<file path="src/rtl/psmax_pkg.sv">
// Shared constants, state encoding and helpers
// for the pseudo-softmax datapath stages.
package psmax_pkg;

  localparam int DW        = 8;
  localparam int Q_SCALE   = 256;
  localparam int RECIP_NUM = 32768;

  typedef enum logic [1:0] {
    ACCUM,
    NORM,
    WAIT,
    EMIT
  } state_t;

  function automatic int clog2(input int v);
    int r;
    r = 0;
    while ((1 << r) < v) r++;
    return r;
  endfunction

endpackage

</file>
<file path="src/rtl/psmax_lzd.sv">
// Leading-one detector: index of the most significant set bit.
// Returns 0 when the input is all zeros.
module psmax_lzd #(
  parameter int SW = 11,
  parameter int MW = 4
) (
  input  logic [SW-1:0] d,
  output logic [MW-1:0] m
);

  always_comb begin
    m = '0;
    for (int i = 0; i < SW; i++)
      if (d[i]) m = MW'(i);
  end

endmodule

</file>
<file path="src/rtl/psmax_normalizer.sv">
// Buffers a vector, normalizes its sum through an external
// reciprocal unit and emits each element as a Q0.8 probability.
module psmax_normalizer
  import psmax_pkg::*;
#(
  parameter int N         = 8,
  parameter int RECIP_LAT = 1
) (
  input  logic          clk,
  input  logic          rst,
  input  logic          in_valid,
  output logic          in_ready,
  input  logic [DW-1:0] in_data,
  input  logic          in_last,
  output logic [DW-1:0] recip_in,
  input  logic [DW-1:0] recip_out,
  output logic          out_valid,
  input  logic          out_ready,
  output logic [DW-1:0] out_data,
  output logic          out_last,
  output logic          busy
);

  localparam int AW = clog2(N);
  localparam int CW = AW + 1;
  localparam int SW = DW + AW;
  localparam int MW = clog2(SW);
  localparam int WW = clog2(RECIP_LAT + 1) + 1;

  state_t        state, nstate;
  logic [DW-1:0] mem [N];
  logic [SW-1:0] sum;
  logic [CW-1:0] count;
  logic [AW-1:0] idx;
  logic [AW-1:0] sel;
  logic [MW-1:0] m;
  logic [DW-1:0] r;
  logic [DW-1:0] rr;
  logic [WW-1:0] wcnt;
  logic [SW-1:0] norm_w;
  logic [15:0]   prod;
  logic [15:0]   shifted;
  logic [DW-1:0] p;
  logic          in_hs, out_hs;
  logic          closing, last_out, wait_done;

  psmax_lzd #(.SW(SW), .MW(MW)) u_lzd (
    .d (sum),
    .m (m)
  );

  assign in_ready  = (state == ACCUM);
  assign busy      = (state != ACCUM) || (count != '0);
  assign in_hs     = in_valid && in_ready;
  assign out_hs    = out_valid && out_ready;
  assign closing   = in_hs && (in_last || count == CW'(N - 1));
  assign last_out  = out_hs && (CW'(idx) + CW'(1) == count);
  assign wait_done = (state == WAIT) && (wcnt == WW'(RECIP_LAT));

  always_comb begin
    norm_w = '0;
    if (sum == '0)
      norm_w = SW'(128);
    else if (m < MW'(7))
      norm_w = sum << (MW'(7) - m);
    else
      norm_w = sum >> (m - MW'(7));
  end

  // WAIT preloads element 0 straight from the reciprocal unit
  assign sel     = (state == WAIT) ? '0 : idx + AW'(1);
  assign rr      = (state == EMIT) ? r : recip_out;
  assign prod    = 16'(mem[sel]) * 16'(rr);
  assign shifted = prod >> m;
  assign p       = (shifted > 16'(Q_SCALE - 1)) ? 8'hFF
                                                : shifted[DW-1:0];

  always_ff @(posedge clk) begin
    if (rst) state <= ACCUM;
    else     state <= nstate;
  end

  always_comb begin
    nstate = state;
    unique case (state)
      ACCUM: if (closing)   nstate = NORM;
      NORM:                 nstate = WAIT;
      WAIT:  if (wait_done) nstate = EMIT;
      EMIT:  if (last_out)  nstate = ACCUM;
    endcase
  end

  always_ff @(posedge clk) begin
    if (in_hs) mem[count[AW-1:0]] <= in_data;
  end

  always_ff @(posedge clk) begin
    if (rst) begin
      sum       <= '0;
      count     <= '0;
      idx       <= '0;
      r         <= '0;
      wcnt      <= '0;
      recip_in  <= 8'h80;
      out_valid <= 1'b0;
      out_data  <= '0;
      out_last  <= 1'b0;
    end else begin
      unique case (state)
        ACCUM: begin
          if (in_hs) begin
            sum   <= sum + SW'(in_data);
            count <= count + CW'(1);
          end
        end
        NORM: begin
          recip_in <= norm_w[DW-1:0];
          wcnt     <= '0;
        end
        WAIT: begin
          if (wait_done) begin
            r         <= recip_out;
            out_data  <= p;
            out_valid <= 1'b1;
            out_last  <= (count == CW'(1));
            idx       <= '0;
          end else begin
            wcnt <= wcnt + WW'(1);
          end
        end
        EMIT: begin
          if (last_out) begin
            out_valid <= 1'b0;
            out_last  <= 1'b0;
            sum       <= '0;
            count     <= '0;
          end else if (out_hs) begin
            idx      <= idx + AW'(1);
            out_data <= p;
            out_last <= (CW'(idx) + CW'(2) == count);
          end
        end
      endcase
    end
  end

endmodule

</file>
<file path="config.mk">
export PLATFORM = asap7
export DESIGN_NAME = psmax_normalizer
export DESIGN_NICKNAME = d
export VERILOG_FILES = /design/src/rtl/psmax_pkg.sv /design/src/rtl/psmax_lzd.sv /design/src/rtl/psmax_normalizer.sv
export SDC_FILE = /design/constraint.sdc
export NUM_CORES = 1
export LEC_CHECK = 0
export CAP_MARGIN = 20
export CORE_AREA = 3 3 20.7 20.9
export CORNER = BC
export CTS_CLUSTER_SIZE = 12
export DETAILED_ROUTE_END_ITERATION = 12
export DIE_AREA = 0 0 23.7 23.9
export DONT_BUFFER_PORTS = 1
export GPL_ROUTABILITY_DRIVEN = 1
export GPL_TIMING_DRIVEN = 0
export PLACE_DENSITY = 0.68
export SLEW_MARGIN = 20
export SYNTH_ARGS = -nofsm -noshare
export SYNTH_HDL_FRONTEND = slang
export SYNTH_HIERARCHICAL = 1
export SYNTH_MINIMUM_KEEP_SIZE = 0
export SYNTH_SLANG_ARGS = --single-unit
</file>
<file path="constraint.sdc">
# times in ps, capacitances in fF
create_clock -name clk -period 680 [get_ports clk]
set_input_delay 102 -clock clk [delete_from_list [all_inputs] [get_ports clk]]
set_output_delay 102 -clock clk [all_outputs]
set_load 3 [all_outputs]
</file>
==> key figures, run 1 <==
CTS
  • Number of H-tree levels: 3
  • Clock sinks: between 100 and 150
  • CTS Buf Count: 9
  • CTS max path bufs: 2
  • Clk pin slew, worst setup/hold paths: 27 ps
  • CTS tree: done
  • CTS Root Cell: BUFx4
  • Clock latency at the later pin of the worst-skew pair: ~54 ps

Floorplanning
  • Starting Density: between 40% and 50%
  • Row count: 65
  • Core area: between 300 and 400 sq um
  • Die span in x: approximately 24 microns
  • Die area: 566.4 sq um
  • Die Ht: ~24 microns
  • # IOs: 41

Cells and area
  • Final Instance Count excl. Fillers: ~1,400
  • Share of layout cells above drive strength 1: 39.08%
  • Area Growth Syn to Fin: 9.466%
  • Final core occ: between 40% and 50%
  • Antenna cell count: 0
  • Fin area: between 150 and 200 sq um
  • Nets: 1,295

Synth
  • Synth cell count leaders: INVx1, AO21x1, DFFHQNx1, NOR2x1, AND2x2
  • Cell taking the most area after synthesis: DFFHQNx1
  • Post-Syn Instances: 1,175
  • Synth Area per Inst: roughly 0.12 sq um
  • Most common cell in the netlist: INVx1
  • Post-synth top area share: approximately a quarter
  • Async set or reset register ratio after synthesis: 0%
  • Primary FF master, synth: DFFHQNx1
  • Area contributors post-synth: DFFHQNx1, AO21x1, NOR2x1
  • Net Count, Synth: about 1,200
  • Yosys reg bits: about 110
  • Synth warn: 33
  • Part of the Yosys area used for sequential elements: 23.69%
  • Library cells used by synthesis: between 40 and 50
  • Post-Syn Area: approximately 140 sq um

Detailed routing
  • WL final: roughly 3400 microns
  • Initial DRT Pass Iterations: 4
  • Via Count: ~11,000
  • Via density: around 7.8
  • Final ANT Viol Nets: 0
  • DRT iter0 DRCs: approximately 240
  • Residual DRC: 0
  • Drt wl/cell: 2.453 microns

Setup path
  • Crit Path Class: reg -> reg
  • Slowest CP cell: DFFHQNx1
  • CP peak stage delay: approximately 45 ps
  • Most used cell, CP: FAx1
  • Worst Setup End Kind: flip-flop
  • Worst EP arrival: about 800 ps
  • Startpoint types: flip-flop
  • WP data required: around 730 ps
  • CP Max Fanout: 8

Place
  • Hpwl dp: ~2600 microns
  • Cells after DPL: between 1,000 and 1,500
  • Dpl cell area: ~140 sq um
  • Port Buffers: 0
  • Post-Place Worst Slack: -120.5 ps
  • Placer Congestion: 0.5868

Flow run
  • Max-cap violations: 0

GRT
  • Vias in the first global route: 9,351
  • Pin count of the biggest net entering global routing: 21
  • Global-route wire length before repair: between 5000 and 6000 microns
  • Gr ovfl total: 0
  • Tot GR Track Use: between 7 and 8%

STA
  • TNS Setup: -334.4 ps
  • Worst hold slack: just over 40 ps
  • Max_slew headroom: between 70% and 80%
  • Fin. Hold Viols: 0
  • Min Tclk post-route: around 730 ps
  • Final WS setup: -46.73 ps
  • Final setup viols: 8
  • Max Clock Freq: approximately 1400 MHz
  • Fin. max-slew vios: 0
  • Final worst-path cycle share: 106.9%
  • RSZ-0062 raised after global routing: yes
  • Clk_skew: 5.375 ps
  • Least-Margin Pin Slew: ~80 ps

Pwr
  • Comb pwr share: 80.9%
  • Int Pwr: between 1 and 1.5 mW
  • PD cells: approximately 17,000 nW/um^2
  • Flop pwr share: 12.9%
  • Clk network pwr share: about 6.2%
  • Leakage power: 105.1 nW
  • Peak supply drop: about 8000 uV
  • Sw Share: between 40% and 50%
  • Tot Pwr: around 2.6 mW
  • NetSw: between 1 and 1.5 mW

Run status
  • Outcome: complete, but fails checks
  • Failing checks: negative setup slack

Worst hold path
  • Worst hold path class: reg -> reg
[final cells by class]
class	count	area (sq um)
Fill cell	1653	159.0
Multi-Input combinational cell	855	94.64
Clock buffer	11	1.429
Buffer	80	6.692
Inverter	128	5.672
Clock inverter	5	1.443
Tap cell	130	3.791
Timing Repair Buffer	50	4.564
Sequential cell	112	32.67
[worst paths after layout]
kind | from | endpoint | slack, ps | cells past startpoint
max | idx[1] | out_data[4] | -47 | 31
min reg2reg | out_valid | out_valid | 41 | 1
min | out_valid | out_valid | 41 | 1
max reg2reg | idx[1] | out_data[4] | -47 | 31
[timing repair]
item	4_1_cts	5_1_grt
hold buffers	0	0
setup endpoints to repair	8	8
cloned	1	0
pin swaps	27	25
gates resized for setup	28	4
setup buffers	38	11
[registers in the layout, summed over array words and instances, names as in the netlist]
signal     flops
r              8
state          2
count          4
out_data       8
wcnt           2
idx            3
recip_in       8
out_valid      1
mem           64
out_last       1
sum           11
[power by group through the flow]
stage	registers (mW)	logic [mW]	clock network, mW
CTS	0.333	2.00	0.161
global placement	0.343	1.87	0
global route	0.335	2.17	0.169
floorplan	0.341	1.73	0
detailed placement	0.344	1.88	0
finish	0.334	2.09	0.161
[per-layer routing]
metal / up-vias / global-route usage (%) / wire [microns]
M3: 646 / 13.76 / 1578
M2: 5990 / 17.09 / 1348
M7: - / 0 / 0
M1: 4025 / - / -
M6: 0 / 0 / 0
M4: 35 / 1.533 / 367
M5: 0 / 1.433 / 69
[cells by family (layout without fill, tap and decap cells)]
group / Yosys count / count (layout) / synth area share (%)
AND/OR/NAND/NOR: 393 / 393 / 25.51
adder cells (fa/ha/maj): 49 / 49 / 6.674
buffers and inverters: 208 / 274 / 8.493
AO/OA/AOI/OAI: 361 / 361 / 29.57
XOR/XNOR: 52 / 52 / 6.060
flip-flops: 112 / 112 / 23.69
[layout by cell type (no fill, tap or decap), types with 38 or more instances in the layout]
| cell | instances |
|---|---|
| AND3x1 | 38 |
| AO21x1 | 119 |
| NOR2x1 | 105 |
| FAx1 | 38 |
| BUFx2 | 66 |
| NAND2x1 | 70 |
| OA21x2 | 76 |
| BUFx3 | 52 |
| INVx1 | 125 |
| AND2x2 | 77 |
| DFFHQNx1 | 111 |
| OA211x2 | 59 |
[critical path, delay by kind of cell (launching register included)]
kind / cells / cell delay (ps)
compound gates: 11 / 226
xor+xnor: 3 / 76
fa+ha+maj: 5 / 158
buf+inv: 6 / 95
flops: 1 / 45
simple gates: 6 / 115
(Power assumes the default switching activity.)
==> run 2, diff against run 1 <==
- RECOVER_POWER: unset -> 25
==> key figures, run 2 (synthesis results as in run 1) <==
Floorplanning
  • Die span in x: roughly 24 microns
  • Core area: 309.9 sq um
  • Row count: 65
  • Starting Density: between 40% and 50%
  • # IOs: 41
  • Die area: 566.4 sq um
  • Die Ht: 23.90 microns

Setup path
  • Worst EP arrival: 778 ps
  • CP peak stage delay: between 40 and 50 ps
  • CP Max Fanout: 8
  • WP data required: around 730 ps
  • Worst Setup End Kind: flip-flop
  • Startpoint types: flip-flop
  • Most used cell, CP: FAx1
  • Crit Path Class: reg -> reg
  • Slowest CP cell: DFFHQNx1

Cells and area
  • Nets: 1,295
  • Number of flip-flops under the largest register name: between 60 and 70
  • Area occupied by multi-input gates: ~95 sq um
  • Share of layout cells above drive strength 1: 39.08%
  • Fill count: between 1,500 and 2,000
  • Commonest cells after routing, fill and taps aside: INVx1, AO21x1, DFFHQNx1, NOR2x1, AND2x2
  • Sequential cell area: 32.67 sq um
  • Area Growth Syn to Fin: 9.455%
  • Antenna cell count: 0
  • Commonest non-fill, non-tap cell in the layout: INVx1
  • Final core occ: between 40% and 50%

Detailed routing
  • DRT iter0 DRCs: ~240
  • Via density: ~7.8
  • Initial DRT Pass Iterations: 4
  • Final ANT Viol Nets: 0
  • WL final: 3362 microns
  • Drt wl/cell: ~2.5 microns
  • Residual DRC: 0
  • Via Count: roughly 11,000

Place
  • Placer Congestion: 0.5868
  • Port Buffers: 0
  • Post-Place Worst Slack: -120.5 ps
  • Hpwl dp: between 2000 and 3000 microns

Run status
  • Failing checks: negative setup slack
  • Outcome: complete, but fails checks

Pwr
  • PD cells: 17,120 nW/um^2
  • Leakage power: 105.1 nW
  • Tot Pwr: roughly 2.6 mW
  • Peak supply drop: between 8000 and 9000 uV

GRT
  • Pin count of the biggest net entering global routing: 21
  • Vias in the first global route: 9,351
  • Gr ovfl total: 0
  • Tot GR Track Use: under 10%
  • Global-route wire length before repair: approximately 5100 microns

STA
  • Worst hold slack: 40.95 ps
  • Min Tclk post-route: 726.5 ps
  • Final worst-path cycle share: 106.8%
  • Fin. max-slew vios: 0
  • RSZ-0062 raised after global routing: yes
  • Least-Margin Pin Slew: 79.07 ps
  • TNS Setup: -332.7 ps
  • Final setup viols: 8
  • Final WS setup: -46.52 ps
  • Clk_skew: about 5.4 ps
  • Max_slew headroom: roughly three quarters
  • Fin. Hold Viols: 0
  • Max Clock Freq: 1376 MHz

CTS
  • Clk pin slew, worst setup/hold paths: 27 ps
  • CTS tree: done
  • Clock latency at the later pin of the worst-skew pair: roughly 54 ps
  • CTS Buf Count: 9
  • CTS Root Cell: BUFx4
  • Number of H-tree levels: 3
  • Clock sinks: around 110
  • CTS max path bufs: 2

Flow run
  • Max-cap violations: 0

Worst hold path
  • Worst hold path class: reg -> reg
==> run 2: final cells by class <==
type / count / share of cell area (%)
timing repair buffer: 50 / 3.024
sequential: 112 / 21.65
inverter: 128 / 3.759
buffer: 80 / 4.426
tap: 130 / 2.512
multi-input combinational: 855 / 62.72
clock inverter: 5 / 0.9566
clock buffer: 11 / 0.9470
==> run 2: path summary, 6_finish.rpt <==
kind | from | endpoint | slack, ps | depth (start not counted)
setup / recovery | idx[1] | out_data[4] | -47 | 31
setup reg to reg | idx[1] | out_data[4] | -47 | 31
hold / removal | out_valid | out_valid | 41 | 1
hold reg to reg | out_valid | out_valid | 41 | 1
==> run 2: critical path: cells and delay by family, from the launching register on <==
family,cells,cell delay (ps)
XOR/XNOR,3,76
AO/OA/AOI/OAI,11,226
AND/OR/NAND/NOR,6,115
adder cells (fa/ha/maj),5,158
flip-flops,1,45
buffers and inverters,6,95
==> run 2: layer usage <==
metal	GRT usage, %	wire length [microns]	vias up
M7	0	0	-
M6	0	0	0
M5	1.433	69	0
M4	1.533	368	35
M3	13.76	1577	643
M2	17.09	1347	5984
M1	-	-	4025
==> run 2: repair_timing <==
item                                   4_1_cts  5_1_grt
pin swaps                                   27       25
endpoints found under the hold margin        0        0
setup buffers                               38       11
setup endpoints to repair                    8        8
resized for setup                           28        4
hold buffers                                 0        0
gates cloned                                 1        0
==> run 2: where the power goes <==
group | total [mW] | leakage, nW | switching (mW) | internal, mW
clock network | 0.161 | 1.73 | 0.0984 | 0.0623
logic | 2.09 | 86.7 | 1.02 | 1.07
registers | 0.334 | 16.7 | 0.0266 | 0.307
==> run 2: metrics by stage <==
stage | std cells | area, sq um
2_1_floorplan | 1175 | 138.6
3_3_place_gp | 1305 | 142.4
3_5_place_dp | 1305 | 142.4
4_1_cts | 1360 | 149.8
5_1_grt | 1371 | 150.9
6_report | 1371 | 150.9
==> run 3, diff against run 2 <==
- ABC_AREA: unset -> 1
- CORE_AREA: 3 3 20.7 20.9 -> 3 3 20.8 21
- DIE_AREA: 0 0 23.7 23.9 -> 0 0 23.8 24
- PLACE_DENSITY: 0.68 -> unset
- PLACE_DENSITY_LB_ADDON: unset -> 0.05
==> key figures, run 3 <==
Run status
  • Outcome: complete, but fails checks
  • Failing checks: negative setup slack

Cells and area
  • Antenna cell count: 0
  • Nets: 1,356
  • Commonest non-fill, non-tap cell in the layout: AO21x1
  • Sequential cell area: about 33 sq um
  • Fill count: 1,757
  • Commonest cells after routing, fill and taps aside: AO21x1, NOR2x1, INVx1, DFFHQNx1, NAND2x1
  • Share of layout cells above drive strength 1: between 20 and 30%
  • Final Instance Count excl. Fillers: between 1,000 and 1,500
  • Area occupied by multi-input gates: 95.89 sq um
  • Area Growth Syn to Fin: 8.328%
  • Number of flip-flops under the largest register name: 64

Detailed routing
  • Via density: just under 7
  • WL final: about 3200 microns
  • Drt wl/cell: 2.203 microns
  • Final ANT Viol Nets: 0
  • Initial DRT Pass Iterations: 4
  • M3 Routed Length: around 1600 microns
  • Residual DRC: 0
  • Routed M2 length: approximately 1300 microns
  • M4 wire len: roughly 150 microns
  • DRT iter0 DRCs: 176
  • Via Count: 9,938

Worst hold path
  • Worst hold path class: reg -> reg
  • Min-delay src: recip_in[6]
  • WHS Endpoint: recip_in[6]
  • Hold path depth: 1

Floorplanning
  • Starting Density: between 40% and 50%
  • Die Ht: around 24 microns
  • Die area: ~570 sq um
  • # IOs: between 40 and 50
  • Row count: 65
  • Die span in x: ~24 microns
  • Core area: about 310 sq um

STA
  • Fin. Hold Viols: 0
  • Fin. max-slew vios: 0
  • Worst hold slack: ~43 ps
  • Max_slew headroom: 78.46%
  • Least-Margin Pin Slew: between 60 and 70 ps
  • Final WS setup: -15.94 ps
  • Min Tclk post-route: around 700 ps
  • Max Clock Freq: 1437 MHz
  • Final setup viols: 8
  • Final worst-path cycle share: 102.3%
  • Clk_skew: ~4.4 ps
  • RSZ-0062 raised after global routing: yes

Setup path
  • WP data required: about 730 ps
  • Worst EP arrival: between 700 and 800 ps
  • Crit Path Class: reg -> reg
  • Startpoint types: flip-flop
  • RR Startpoint: idx[0]
  • Slowest CP cell: DFFHQNx2
  • Reg2reg setup slack: -16 ps
  • Worst Setup End Kind: flip-flop
  • CP Max Fanout: 7
  • R2R cell count: 34
  • CP peak stage delay: 50 ps
  • R2r endpoint: out_data[0]

Synth
  • Area contributors post-synth: DFFHQNx1, AO21x1, NOR2x1
  • Part of the Yosys area used for sequential elements: between 20% and 30%
  • Async set or reset register ratio after synthesis: 0%
  • Yosys reg bits: 112
  • Net Count, Synth: 1,300
  • Library cells used by synthesis: 40
  • Primary FF master, synth: DFFHQNx1
  • Post-Syn Instances: roughly 1,200
  • Post-synth top area share: a little under a quarter
  • Post-Syn Area: ~140 sq um
  • Synth Area per Inst: about 0.11 sq um
  • Synth warn: 33
  • Cell taking the most area after synthesis: DFFHQNx1
  • Most common cell in the netlist: AO21x1
  • Synth cell count leaders: AO21x1, NOR2x1, INVx1, DFFHQNx1, NAND2x1

CTS
  • CTS Buf Count: 9
  • Clock latency at the later pin of the worst-skew pair: around 54 ps
  • CTS Root Cell: BUFx4
  • Number of H-tree levels: 3
  • Clock sinks: ~110
  • CTS tree: done
  • CTS max path bufs: 2
  • Clk pin slew, worst setup/hold paths: about 25 ps

GRT
  • Pin count of the biggest net entering global routing: 18
  • Global-route wire length before repair: 4919 microns
  • Gr ovfl total: 0
  • Tot GR Track Use: under 10%
  • Vias in the first global route: around 9,200

Place
  • Cells after DPL: about 1,400
  • Port Buffers: 0
  • Hpwl dp: about 2500 microns
  • Post-Place Worst Slack: -95.06 ps
  • Placer Congestion: around 0.55

Pwr
  • PD cells: 18,010 nW/um^2
  • Peak supply drop: roughly 9300 uV
  • Leakage power: between 100 and 150 nW
  • Tot Pwr: between 2 and 3 mW

Flow run
  • Max-cap violations: 0
-- run 3: metrics by stage --
step / utilization (%) / instance area (sq um) / TNS, ps
5_1_grt: 48.72 / 151.9 / -334.5
3_5_place_dp: 46.36 / 144.6 / -737.2
6_report: 48.72 / 151.9 / -109.0
3_3_place_gp: 46.36 / 144.6 / -730.7
2_1_floorplan: - / 140.8 / -203.9
4_1_cts: 48.39 / 150.9 / -132.4
-- run 3: area by class of cell --
class | count | area share [%]
plain buffers | 61 | 3.570
inverters | 162 | 4.799
clock buffers | 15 | 1.401
flip-flops and latches | 112 | 21.52
repair buffers | 46 | 2.879
multi-input cells | 905 | 63.13
clock inverters | 1 | 0.2112
well taps | 130 | 2.495
-- run 3: worst max path at each step --
stage / startpoint / end / depth (start not counted)
final: idx[0] / out_data[0] / 34
after global routing: state[1] / out_data[0] / 33
after detailed placement: state[1] / out_data[2] / 33
after global placement: state[1] / out_data[2] / 33
after CTS: idx[0] / out_data[0] / 35
after floorplan: state[1] / out_data[2] / 36
-- run 3: worst max-delay path, delay by kind of cell, from the launching register on --
family | cells | cell delay, ps
AOI/OAI and AO/OA | 11 | 169
xor gates and xnor gates | 3 | 80
adders and majority gates | 4 | 137
buffers and inverters | 6 | 91
DFF | 1 | 50
and+or+nand+nor | 10 | 151
-- run 3: logic make-up after synthesis --
| group | share of synthesized area [%] |
|---|---|
| DFF | 23.29 |
| and+or+nand+nor | 25.17 |
| xor gates and xnor gates | 6.103 |
| AOI/OAI and AO/OA | 31.09 |
| adders and majority gates | 5.625 |
| buffers and inverters | 8.723 |
-- run 3: what timing repair did --
action                     CTS  global route
cloned                       1             0
pin swaps                   51            15
setup buffers               35            10
resized for setup           16             4
setup endpoints to repair    8             8
hold buffers                 0             0
-- run 3: power by group --
part	switching (mW)	internal [mW]	leakage [nW]
logic	1.12	1.10	84.8
clock network	0.0907	0.0816	1.91
registers	0.0314	0.311	16.7
-- run 3: layer usage --
| metal | GRT usage (%) | share of wire [%] |
|---|---|---|
| M2 | 15.09 | 41 |
| M4 | 1.203 | 4.7 |
| M5 | 1.681 | 2.7 |
| M3 | 13.99 | 51 |
| M6 | 0 | 0 |
| M7 | 0 | 0 |
